===== config.mk =====
export PLATFORM = asap7
export DESIGN_NAME = fifo_burst_reader_flat
export DESIGN_NICKNAME = d
export VERILOG_FILES = /design/src/rtl/fifo_burst_reader_if.sv /design/src/rtl/fifo_burst_reader.sv /design/src/flat_wrapper.sv
export SDC_FILE = /design/constraint.sdc
export NUM_CORES = 1
export LEC_CHECK = 0
export ABC_AREA = 1
export BUFFER_PORTS_ARGS = -buffer_cell BUFx2_ASAP7_75t_R
export CORE_ASPECT_RATIO = 0.6
export CORE_UTILIZATION = 47
export CORNER = BC
export CTS_BUF_LIST = BUFx8_ASAP7_75t_R
export DETAILED_ROUTE_END_ITERATION = 8
export GPL_ROUTABILITY_DRIVEN = 0
export PLACE_DENSITY = 0.87
export SYNTH_ARGS = -nofsm -noshare
export SYNTH_HDL_FRONTEND = slang
export SYNTH_SLANG_ARGS = --single-unit

===== constraint.sdc =====
# times in ps, capacitances in fF
create_clock -name clock -period 180 [get_ports clock]
set_input_delay 0 -clock clock [delete_from_list [all_inputs] [get_ports clock]]
set_output_delay 0 -clock clock [all_outputs]
set_load 5 [all_outputs]

===== src/rtl/fifo_burst_reader_if.sv =====
// Bundle of the FIFO read port, the burst request channel and the burst data
// channel of fifo_burst_reader; master is the reader, slave is its environment.
interface fifo_burst_reader_if #(
    parameter int NBITS = 64
) ();
    // Handshake semantics: a transfer happens on the rising clock edge where
    // both valid and ready are high. Once valid is raised, the payload
    // (req_len, or o_data/o_last) stays stable and valid stays high until that
    // edge. ready may change freely and never waits for valid.
    logic [NBITS-1:0] fifo_data;
    logic             fifo_valid;
    logic             fifo_almost_empty;
    logic             fifo_read;

    logic             req_valid;
    logic [4:0]       req_len;
    logic             req_ready;

    logic [NBITS-1:0] o_data;
    logic             o_valid;
    logic             o_last;
    logic             o_ready;

    logic [31:0]      stat_words;
    logic [31:0]      stat_bursts;

    logic [1:0]       dbg_state;

    modport master (
        input  fifo_data, fifo_valid, fifo_almost_empty, req_ready, o_ready,
        output fifo_read, req_valid, req_len, o_data, o_valid, o_last,
               stat_words, stat_bursts, dbg_state
    );

    modport slave (
        output fifo_data, fifo_valid, fifo_almost_empty, req_ready, o_ready,
        input  fifo_read, req_valid, req_len, o_data, o_valid, o_last,
               stat_words, stat_bursts, dbg_state
    );
endinterface


===== src/rtl/fifo_burst_reader.sv =====
// Drains a FWFT FIFO into request-announced bursts with a timeout flush of stragglers.
// Optional word/burst counters are built when FIFO_BURST_READER_STATS_EN is defined.
module fifo_burst_reader #(
    parameter int NBITS     = 64,
    parameter int MAX_BURST = 16,
    parameter int TIMEOUT   = 256
) (
    input  logic                clock,
    input  logic                reset,
    fifo_burst_reader_if.master bus
);
    typedef enum logic [1:0] {
        ST_IDLE   = 2'd0,
        ST_REQ    = 2'd1,
        ST_STREAM = 2'd2
    } state_t;

    localparam logic [4:0]  MAX_LEN      = 5'(MAX_BURST);
    localparam logic [15:0] TIMEOUT_LAST = 16'(TIMEOUT - 1);

    state_t           state;
    state_t           state_next;
    logic [15:0]      timer;
    logic [4:0]       remain;
    logic             load;
    logic             req_valid_q;
    logic [4:0]       req_len_q;
    logic [NBITS-1:0] o_data_q;
    logic             o_valid_q;
    logic             o_last_q;

    always_ff @(posedge clock) begin
        if (!reset) begin
            state       <= ST_IDLE;
            timer       <= '0;
            remain      <= '0;
            req_valid_q <= 1'b0;
            req_len_q   <= '0;
            o_data_q    <= '0;
            o_valid_q   <= 1'b0;
            o_last_q    <= 1'b0;
        end else begin
            state <= state_next;
            case (state)
                ST_IDLE: begin
                    if (!bus.fifo_almost_empty) begin
                        req_len_q   <= MAX_LEN;
                        req_valid_q <= 1'b1;
                        timer       <= '0;
                    end else if (bus.fifo_valid && timer == TIMEOUT_LAST) begin
                        req_len_q   <= 5'd1;
                        req_valid_q <= 1'b1;
                        timer       <= '0;
                    end else if (bus.fifo_valid) begin
                        timer <= timer + 16'd1;
                    end else begin
                        timer <= '0;
                    end
                end
                ST_REQ: begin
                    if (bus.req_ready) begin
                        req_valid_q <= 1'b0;
                        remain      <= req_len_q;
                    end
                end
                ST_STREAM: begin
                    if (load) begin
                        o_data_q  <= bus.fifo_data;
                        o_valid_q <= 1'b1;
                        o_last_q  <= (remain == 5'd1);
                        remain    <= remain - 5'd1;
                    end else if (o_valid_q && bus.o_ready) begin
                        o_valid_q <= 1'b0;
                        o_last_q  <= 1'b0;
                    end
                end
                default: begin
                    timer <= '0;
                end
            endcase
        end
    end

    // req_valid is always high in ST_REQ, so req_ready alone completes the accept.
    always_comb begin
        state_next = state;
        case (state)
            ST_IDLE: begin
                if (!bus.fifo_almost_empty ||
                    (bus.fifo_valid && timer == TIMEOUT_LAST)) begin
                    state_next = ST_REQ;
                end
            end
            ST_REQ: begin
                if (bus.req_ready) begin
                    state_next = ST_STREAM;
                end
            end
            ST_STREAM: begin
                if (o_valid_q && bus.o_ready && o_last_q) begin
                    state_next = ST_IDLE;
                end
            end
            default: state_next = ST_IDLE;
        endcase
    end

    // A pop during reset would lose a word the FIFO owner may not be flushing.
    always_comb begin
        load = 1'b0;
        if (state == ST_STREAM && reset && bus.fifo_valid && remain != 5'd0 &&
            (!o_valid_q || bus.o_ready)) begin
            load = 1'b1;
        end
        bus.fifo_read = load;
        bus.dbg_state = state;
    end

    assign bus.req_valid = req_valid_q;
    assign bus.req_len   = req_len_q;
    assign bus.o_data    = o_data_q;
    assign bus.o_valid   = o_valid_q;
    assign bus.o_last    = o_last_q;

`ifdef FIFO_BURST_READER_STATS_EN
    logic [31:0] stat_words_q;
    logic [31:0] stat_bursts_q;

    always_ff @(posedge clock) begin
        if (!reset) begin
            stat_words_q  <= '0;
            stat_bursts_q <= '0;
        end else if (o_valid_q && bus.o_ready) begin
            stat_words_q <= stat_words_q + 32'd1;
            if (o_last_q) begin
                stat_bursts_q <= stat_bursts_q + 32'd1;
            end
        end
    end

    assign bus.stat_words  = stat_words_q;
    assign bus.stat_bursts = stat_bursts_q;
`else
    assign bus.stat_words  = 32'd0;
    assign bus.stat_bursts = 32'd0;
`endif
endmodule

===== src/flat_wrapper.sv =====
// flat-port wrapper written by rule: the top's interface ports become plain ports
module fifo_burst_reader_flat 
#(
    parameter int NBITS     = 64,
    parameter int MAX_BURST = 16,
    parameter int TIMEOUT   = 256
)
  (clock, reset, bus_fifo_data, bus_fifo_valid, bus_fifo_almost_empty, bus_req_ready, bus_o_ready, bus_fifo_read, bus_req_valid, bus_req_len, bus_o_data, bus_o_valid, bus_o_last, bus_stat_words, bus_stat_bursts, bus_dbg_state);
  fifo_burst_reader_if #(.NBITS(NBITS)) bus_i ();
  input  logic clock;
  input  logic reset;
  input wire logic [$bits(bus_i.fifo_data)-1:0] bus_fifo_data;
  input wire logic [$bits(bus_i.fifo_valid)-1:0] bus_fifo_valid;
  input wire logic [$bits(bus_i.fifo_almost_empty)-1:0] bus_fifo_almost_empty;
  input wire logic [$bits(bus_i.req_ready)-1:0] bus_req_ready;
  input wire logic [$bits(bus_i.o_ready)-1:0] bus_o_ready;
  output wire logic [$bits(bus_i.fifo_read)-1:0] bus_fifo_read;
  output wire logic [$bits(bus_i.req_valid)-1:0] bus_req_valid;
  output wire logic [$bits(bus_i.req_len)-1:0] bus_req_len;
  output wire logic [$bits(bus_i.o_data)-1:0] bus_o_data;
  output wire logic [$bits(bus_i.o_valid)-1:0] bus_o_valid;
  output wire logic [$bits(bus_i.o_last)-1:0] bus_o_last;
  output wire logic [$bits(bus_i.stat_words)-1:0] bus_stat_words;
  output wire logic [$bits(bus_i.stat_bursts)-1:0] bus_stat_bursts;
  output wire logic [$bits(bus_i.dbg_state)-1:0] bus_dbg_state;
  assign bus_i.fifo_data = bus_fifo_data;
  assign bus_i.fifo_valid = bus_fifo_valid;
  assign bus_i.fifo_almost_empty = bus_fifo_almost_empty;
  assign bus_i.req_ready = bus_req_ready;
  assign bus_i.o_ready = bus_o_ready;
  assign bus_fifo_read = bus_i.fifo_read;
  assign bus_req_valid = bus_i.req_valid;
  assign bus_req_len = bus_i.req_len;
  assign bus_o_data = bus_i.o_data;
  assign bus_o_valid = bus_i.o_valid;
  assign bus_o_last = bus_i.o_last;
  assign bus_stat_words = bus_i.stat_words;
  assign bus_stat_bursts = bus_i.stat_bursts;
  assign bus_dbg_state = bus_i.dbg_state;
  fifo_burst_reader #(.NBITS(NBITS), .MAX_BURST(MAX_BURST), .TIMEOUT(TIMEOUT)) u_core (.clock(clock), .reset(reset), .bus(bus_i));
endmodule

==> results.ini, run 1 <==
[status]
status = finished, violations left
violations = setup timing

[critical_path]
cp_cell_sequence = INVx4 > NOR2x2 > NAND2x2 > NOR2x2 > INVx5 > BUFx4f > OAI21x1 > AOI21x1
arrival_ps = 214
cpPeakStageDelay_ps = 53
startpoint_type = flip-flop
path_max_fanout = 12
required_ps = 211
end_kind = flip-flop
crit_type = flip-flop to flip-flop
critical_path.most_common_cell = NOR2x2
regToRegSetupSlack_ps = -3
crit_path_top_delay_cell = DFFHQNx2

[die]
row_count = 34
start_util_pct = 48.2
core_sq_um = 143
die-area_sq_um = 201
floorplan.die.height_microns = 11.4
die_w_microns = 17.6
boundaryPins = 209

[detailed_routing]
vias = 5783
finalWirelength_microns = 1700
drt-initial-drc-count = 42
viasPerCell = 5.86
drc_errors = 0
final_antenna_net_count = 0
firstDrtPassIters = 4
route.detailed.wl_per_inst_microns = 1.72

[final_layout]
num-nets-final = 984
post-route-util_pct = 68.4
drive_above_1_share_pct = 50.3
fill_cells = 624
syn_to_final_growth_pct = 42.0
antennaDiodeCount = 0

[yosys]
synth_seq_cells = 92
async_flop_share_pct = 0
seq_area_frac_synth_pct = 38.9
synth.distinct_cells = 31
yosysTopAreaCell = DFFHQNx1
netlist_instances = 541
synth_most_common_cell = DFFHQNx1
yosysWarnings = 1
syn_area_sq_um = 69.0
synthTopCellsByArea = DFFHQNx1, AOI21x1, OAI21x1
synth.avg_cell_area_sq_um = 0.128
synth-main-ff-cell = DFFHQNx1
yosys-top-cells-count = DFFHQNx1, INVx1, AOI21x1
synth_top_area_share_pct = 38.9

[clocking]
cts_tree = done
numCtsBuffers = 9
h-tree-depth = 3
clkTransAtPathRegs_ps = 18
cts_buffer_depth = 2
clkSinkCount = 92
clkLatencyLatePin_ps = 42
cts_root_buf = BUFx8

[timing]
fin_skew_ps = 3.65
finalHoldViolCount = 0
rsz0062_at_grt = yes
worstMarginPinSlew_ps = 115
min_period_over_period_pct = 102
slew_viol_final = 0
max_freq_ghz = 5.45
worst_slack_ps = -3.41
slew-limit-headroom_pct = 64.2
period_minus_slack_ps = 183
setup_viol = 8

[pwr]
peakVddDrop_v = 0.00719
leakagePower_nw = 59.9
powerDensity_nw_per_um2 = 17700
total_power_mw = 1.73

[min_path]
worstHoldPathType = input port to flip-flop

[grt]
grt_pass1_vias = 5674
track_usage_pct = 9.80
grt_pass1_wl_microns = 2560
grt_overflow = 0
grt_max_degree = 48

[placed_design]
io_buffer_count = 141
dp_hpwl_microns = 1110

[run]
max_cap_violations = 0

[cell families after synthesis]
group	Yosys count	synth area share (%)
compound gates	164	27.5
xor+xnor	8	1.86
buf+inv	184	18.1
flops	92	38.9
other cells	1	0.0634
simple gates	92	13.6
[path summary, 6_finish.rpt]
kind,from,endpoint,depth (start not counted)
worst min register to register,u_core.bus.o_data[13],u_core.bus.o_data[13],1
worst max register to register,u_core.bus.dbg_state[0],u_core.bus.o_data[50],8
worst max-delay path,u_core.bus.dbg_state[0],u_core.bus.o_data[50],8
worst min-delay path,reset,u_core.bus.o_data[25],4
[worst max-delay path, delay by kind of cell (launching register included)]
family	cells	cell delay (ps)
compound gates	2	25
buf+inv	3	53
flops	1	53
simple gates	3	35
[placed cells by master (no fill, tap or decap), drive strengths merged, types with 9 or more instances in the layout]
cell    synthesis  routed
OA21           11      11
NOR2           36      36
NAND2          26      26
TIELO           1      67
DFFHQN         92      92
OAI21          69      69
AND2           11      11
INV            94     100
AOI21          72      72
BUF            90     396
AND3            9       9
[registers in the layout (all words and copies together) (netlist names)]
register and count:
u_core.remain 5, u_core.bus.req_len 2, u_core.bus.o_data 64, u_core.bus.dbg_state 2, u_core.bus.req_valid 1, u_core.bus.o_last 1
u_core.timer 16, u_core.bus.o_valid 1
[per-layer routing]
| metal | track usage, % | wire [microns] |
|---|---|---|
| M5 | 4.13 | 131 |
| M4 | 3.40 | 147 |
| M7 | 0 | 0 |
| M6 | 0 | 0 |
| M3 | 21.4 | 874 |
| M2 | 18.7 | 543 |
[layout make-up]
cell class	count	area [sq um]	area share, %
inverter	94	4.24	4.33
tie	67	2.93	2.99
multi-input combinational	264	29.7	30.3
timing repair buffer	386	29.9	30.5
clock inverter	6	0.583	0.595
sequential	92	26.9	27.4
tap	68	1.98	2.02
clock buffer	10	1.75	1.78
[report_power, final]
group          total [mW]  internal, mW  switching (mW)  leakage [nW]
Combinational       0.366         0.165           0.201          42.6
Clock               0.577         0.276           0.301          1.98
Sequential          0.790         0.782         0.00792          15.2
[what timing repair did]
item,4_1_cts,5_1_grt
resized for setup,4,7
pin swaps,3,10
hold endpoints to repair,73,41
setup endpoints to repair,1,68
setup buffers,1,4
hold buffers,158,41
[per-stage QoR]
step / TNS [ps] / instance area (sq um) / setup slack [ps] / hold WS, ps / std cells
CTS: 0 / 94.3 / 1.34 / -5.27 / 942
detailed placement: 0 / 80.2 / 0.960 / 16.2 / 767
global placement: 0 / 80.2 / 2.05 / 15.9 / 767
global route: -196 / 98.0 / -9.13 / 5.36 / 987
floorplan: -704 / 72.0 / -12.0 / 2.42 / 607
finish: -9.26 / 98.0 / -3.41 / 3.75 / 987
Power figures use the tool's default switching activity.
==> run 2, diff against run 1 <==
- HOLD_SLACK_MARGIN: default -> 15.0
==> results.ini, run 2 (synthesis gave the netlist of run 1 again) <==
[status]
status = finished, violations left
violations = setup timing

[clocking]
clkLatencyLatePin_ps = 42  ; about the same
numCtsBuffers = 9  ; unchanged
h-tree-depth = 3  ; unchanged
clkSinkCount = 92  ; unchanged
cts_tree = done
cts_root_buf = BUFx8
cts_buffer_depth = 2  ; unchanged
clkTransAtPathRegs_ps = 17  ; about the same

[critical_path]
regToRegSetupSlack_ps = -0.08  ; +3 ps
ff2ff_path_depth = 9  ; +1
arrival_ps = 211  ; -3 ps
required_ps = 211  ; about the same
crit_type = flip-flop to flip-flop
startpoint_type = flip-flop
rr_endpoint = u_core.bus.o_data[47]
end_kind = flip-flop
startpoint = u_core.remain[0]
path_max_fanout = 10  ; -2
r2r_start = u_core.remain[0]

[die]
core_sq_um = 143  ; unchanged
start_util_pct = 48.2  ; unchanged
boundaryPins = 209  ; unchanged
floorplan.die.height_microns = 11.4  ; unchanged
die_w_microns = 17.6  ; unchanged
die-area_sq_um = 201  ; unchanged
row_count = 34  ; unchanged

[detailed_routing]
drt-initial-drc-count = 96  ; +130%
final_antenna_net_count = 0  ; unchanged
firstDrtPassIters = 4  ; unchanged
finalWirelength_microns = 1850  ; +8.8%
vias = 6150  ; +6.3%
viasPerCell = 5.81  ; -0.79%
drc_errors = 0  ; unchanged
route.detailed.wl_per_inst_microns = 1.74  ; +1.5%

[final_layout]
mostFrequentLayoutCells = BUFx2, INVx1, DFFHQNx1, AOI21x1, OAI21x1
drive_above_1_share_pct = 53.8  ; +3.6 points
instances_no_fill = 1058  ; +7.2%
largest_reg_flops = 64  ; unchanged
final_common_cell = BUFx2
num-nets-final = 1055  ; +7.2%
antennaDiodeCount = 0  ; unchanged
syn_to_final_growth_pct = 49.5

[pwr]
powerDensity_nw_per_um2 = 17200  ; -2.7%
clockPowerShare_pct = 32.7  ; -0.6 points
pwr-share-seq_pct = 44.5  ; -1.1 points
power_switching_mw = 0.523  ; +2.5%
peakVddDrop_v = 0.00764  ; +6.1%
p_comb_share_pct = 22.8  ; +1.7 points
internal_power_mw = 1.25  ; +2.3%
leakagePower_nw = 62.9  ; +5.1%
switching_share_pct = 29.5  ; +0.055 points

[placed_design]
dp_hpwl_microns = 1110  ; unchanged
io_buffer_count = 141  ; unchanged
dpl.cell_count = 767  ; unchanged

[grt]
grt_pass1_vias = 5659  ; -0.26%
grt_max_degree = 48  ; unchanged
grt_pass1_wl_microns = 2510  ; -1.8%
track_usage_pct = 9.58  ; -0.21 points
grt_overflow = 0  ; unchanged

[min_path]
hold_end = u_core.bus.o_data[63]
worstHoldPathType = input port to flip-flop
hold_path_depth = 7  ; +3
hold_path_startpoint = bus_fifo_data[63]

[timing]
worst_slack_ps = -0.0840  ; +3.32 ps
finalHoldViolCount = 0  ; unchanged
fin_tns_setup_ps = -0.0840  ; +9.18 ps
fin_skew_ps = 3.22  ; -0.428 ps
max_freq_ghz = 5.55  ; +1.8%
period_minus_slack_ps = 180  ; -3.32 ps
rsz0062_at_grt = yes
slew_viol_final = 0  ; unchanged
worstMarginPinSlew_ps = 131  ; +16.8 ps
min_period_over_period_pct = 100  ; -1.8 points
setup_viol = 1  ; -7
slew-limit-headroom_pct = 58.9  ; -5.2 points

[run]
max_cap_violations = 0  ; unchanged

run 2: cell types whose count changed in the layout (fill, tap and decap cells not counted), sizes merged:
| cell | previous run | this run |
|---|---|---|
| BUF | 396 | 467 |
run 2: worst max-delay path: stages (launching register included):
cell	delay, ps
DFFHQNx1	46
NAND2x2	11
NOR2x2	11
NAND2x2	8
NAND2x2	11
NOR2x2	12
INVx5	17
BUFx3	26
OAI21x1	11
AOI21x1	14
run 2: cell type report:
type                       instances  area, sq um
tie                               67         2.93
tap                               68         1.98
multi-input combinational        264         29.7
inverter                          94         4.24
clock inverter                     6        0.583
clock buffer                      10         1.75
fill                             593         40.1
sequential                        92         26.9
timing repair buffer             457         35.1
run 2: timing repair:
| item | CTS | global route |
|---|---|---|
| setup endpoints to repair | 1 | 66 |
| setup buffers | 1 | 4 |
| hold buffers | 158 | 112 |
| pin swaps | 3 | 12 |
| gates resized for setup | 4 | 6 |
| endpoints found under the hold margin | 78 | 56 |
run 2: worst max path at each step:
stage                             to  slack, ps  cells past startpoint
3_3_place_gp   u_core.bus.o_data[22]          2                      9
6_report       u_core.bus.o_data[47]      -0.08                      9
5_1_grt         u_core.bus.o_data[1]         -8                      9
4_1_cts                bus_fifo_read          1                      7
3_5_place_dp   u_core.bus.o_data[22]          1                      9
2_1_floorplan   u_core.bus.o_data[0]        -12                      9
run 2: routing by layer:
metal,routed length [microns],global-route usage (%),part of all wire (%),up-vias
M1,-,-,-,2448
M2,587,18.7,32,3157
M3,959,20.9,52,386
M4,156,3.18,8.5,159
M5,143,3.82,7.7,0
M6,0,0,0,0
M7,0,0,0,-
run 2: power by group through the flow:
stage / Combinational, mW / Clock, mW / Sequential (mW)
6_report: 0.404 / 0.580 / 0.790
5_1_grt: 0.418 / 0.604 / 0.790
2_1_floorplan: 0.217 / 0 / 0.817
3_5_place_dp: 0.263 / 0 / 0.817
4_1_cts: 0.340 / 0.584 / 0.791
3_3_place_gp: 0.260 / 0 / 0.817
run 2: per-stage QoR:
stage	setup WS, ps	hold slack [ps]	power, mW	utilization [%]	instance area [sq um]
after floorplan	-12.0	2.42	1.03	-	72.0
after global placement	2.05	15.9	1.08	56.0	80.2
after detailed placement	0.960	16.2	1.08	56.0	80.2
after CTS	1.34	-5.53	1.72	65.9	94.3
after global routing	-8.01	17.8	1.81	72.0	103
final	-0.0840	18.4	1.77	72.0	103
==> run 3, diff against run 2 <==
- CORE_UTILIZATION: 47 -> 52
- PLACE_DENSITY: 0.87 -> 0.91
- clock period: 180 -> 171 ps (I/O delays scaled with it)
==> results.ini, run 3 (synthesis gave the netlist of run 1 again) <==
[grt]
grt_max_degree = 45  ; -6.3%
grt_pass1_vias = 5907  ; +4.4%
track_usage_pct = 11.2  ; +1.6 points
grt_overflow = 0  ; unchanged
grt_pass1_wl_microns = 2730  ; +8.8%

[die]
row_count = 32  ; -5.9%
core_sq_um = 128  ; -11%
die-area_sq_um = 184  ; -8.3%
die_w_microns = 16.9  ; -4.4%
start_util_pct = 54.0  ; +5.8 points
boundaryPins = 209  ; unchanged
floorplan.die.height_microns = 10.9  ; -4.1%

[final_layout]
num-nets-final = 1081  ; +2.5%
antennaDiodeCount = 0  ; unchanged
instances_no_fill = 1080  ; +2.1%
mostFrequentLayoutCells = BUFx2, INVx1, DFFHQNx1, AOI21x1, OAI21x1
largest_reg_flops = 64  ; unchanged
drive_above_1_share_pct = 55.3  ; +1.5 points
syn_to_final_growth_pct = 54.2
fill_cells = 422  ; -29%
final_cell_area_sq_um = 106  ; +3.1%
final_common_cell = BUFx2

[critical_path]
crit_path_top_delay_cell = DFFHQNx1
required_ps = 203  ; -8 ps
startpoint_type = flip-flop
cpPeakStageDelay_ps = 45  ; about the same
end_kind = flip-flop
arrival_ps = 220  ; +9 ps
critical_path.most_common_cell = NAND2x2
path_max_fanout = 17  ; +7
crit_type = flip-flop to flip-flop
cp_cell_sequence = NAND2x2 > NOR2x2 > NAND2x2 > NAND2x2 > NOR2x2 > INVx5 > BUFx12f > BUFx4f > AOI21x1

[placed_design]
io_buffer_count = 141  ; unchanged
dp_hpwl_microns = 1130  ; +1.8%
placed_cell_area_sq_um = 81.9  ; +2.0%
pre_cts_slack_ps = -15.1  ; -16.0 ps
dpl.cell_count = 780  ; +1.7%

[timing]
worstMarginPinSlew_ps = 104  ; -27.6 ps
max_freq_ghz = 5.32  ; -4.2%
worst_slack_ps = -17.0  ; -16.9 ps
fin_skew_ps = 3.23  ; +0.0106 ps
rsz0062_at_grt = yes
slew-limit-headroom_pct = 67.6  ; +8.6 points
finalHoldViolCount = 0  ; unchanged
slew_viol_final = 0  ; unchanged
setup_viol = 84  ; +83
whs_ps = 16.9  ; -1.51 ps
period_minus_slack_ps = 188  ; +7.91 ps
min_period_over_period_pct = 110  ; +9.9 points
fin_tns_setup_ps = -948  ; -948 ps

[clocking]
numCtsBuffers = 9  ; unchanged
cts_root_buf = BUFx8
clkSinkCount = 92  ; unchanged
cts_buffer_depth = 2  ; unchanged
h-tree-depth = 3  ; unchanged
clkLatencyLatePin_ps = 43  ; about the same
cts_tree = done
clkTransAtPathRegs_ps = 18  ; about the same

[detailed_routing]
drc_errors = 0  ; unchanged
firstDrtPassIters = 4  ; unchanged
viasPerCell = 6.12  ; +5.3%
route.detailed.wl_per_inst_microns = 2.03  ; +17%
finalWirelength_microns = 2200  ; +19%
drt-initial-drc-count = 108  ; +13%
vias = 6610  ; +7.5%
final_antenna_net_count = 0  ; unchanged

[run]
max_cap_violations = 0  ; unchanged

[status]
status = finished, violations left
violations = setup timing

[min_path]
worstHoldPathType = input port to flip-flop

[pwr]
peakVddDrop_v = 0.00833  ; +9.1%
powerDensity_nw_per_um2 = 17500  ; +1.9%
leakagePower_nw = 69.1  ; +9.8%

run 3: changes by cell type in the layout (fill, tap and decap cells not counted), sizes merged:
cell  change
INV       +2
BUF      +24
run 3: report_power, final:
| group | internal (mW) | leakage [nW] | switching [mW] | total (mW) |
|---|---|---|---|---|
| clock | 0.265 | 1.84 | 0.322 | 0.587 |
| combinational | 0.212 | 52.0 | 0.234 | 0.446 |
| sequential | 0.823 | 15.2 | 0.00842 | 0.831 |
run 3: layer usage:
metal,global-route usage (%),routed length (microns),vias up
M4,4.16,234,141
M6,0,0,0
M3,24.5,1200,550
M1,-,-,2499
M2,22.0,654,3420
M7,0,0,-
M5,3.79,107,0
run 3: path summary, 6_finish.rpt:
check	startpoint	end	slack, ps	cells after the start
min	bus_fifo_data[62]	u_core.bus.o_data[62]	17	7
max	u_core.remain[0]	u_core.bus.o_data[22]	-17	9
max reg2reg	u_core.remain[0]	u_core.bus.o_data[22]	-17	9
min reg2reg	u_core.bus.o_data[27]	u_core.bus.o_data[27]	36	1
run 3: critical path: cells and delay by family, from the launching register on:
kind | cells | cell delay [ps]
simple gates | 5 | 64
buf+inv | 3 | 51
compound gates | 1 | 8
flops | 1 | 45
run 3: cell type report:
cell class | instances | area (sq um) | share of cell area (%)
Clock buffer | 9 | 1.57 | 1.48
Inverter | 94 | 4.26 | 4.00
Sequential cell | 92 | 26.9 | 25.2
Timing Repair Buffer | 482 | 38.2 | 35.9
Timing Repair inverter | 1 | 0.0875 | 0.0822
Tie cell | 67 | 2.93 | 2.75
Tap cell | 64 | 1.87 | 1.75
Clock inverter | 7 | 0.627 | 0.589
Multi-Input combinational cell | 264 | 30.0 | 28.2
run 3: what timing repair did:
item	in CTS	in global routing
cloned	2	2
pin swaps	0	7
gates resized for setup	8	16
hold endpoints to repair	74	54
hold buffers	162	108
endpoints found under the setup margin	67	84
setup buffers	3	7
run 3: stage by stage:
stage	util [%]	total power, mW
finish	83.2	1.86
detailed placement	64.0	1.14
global route	83.2	1.90
global placement	64.0	1.14
floorplan	-	1.09
CTS	75.9	1.78
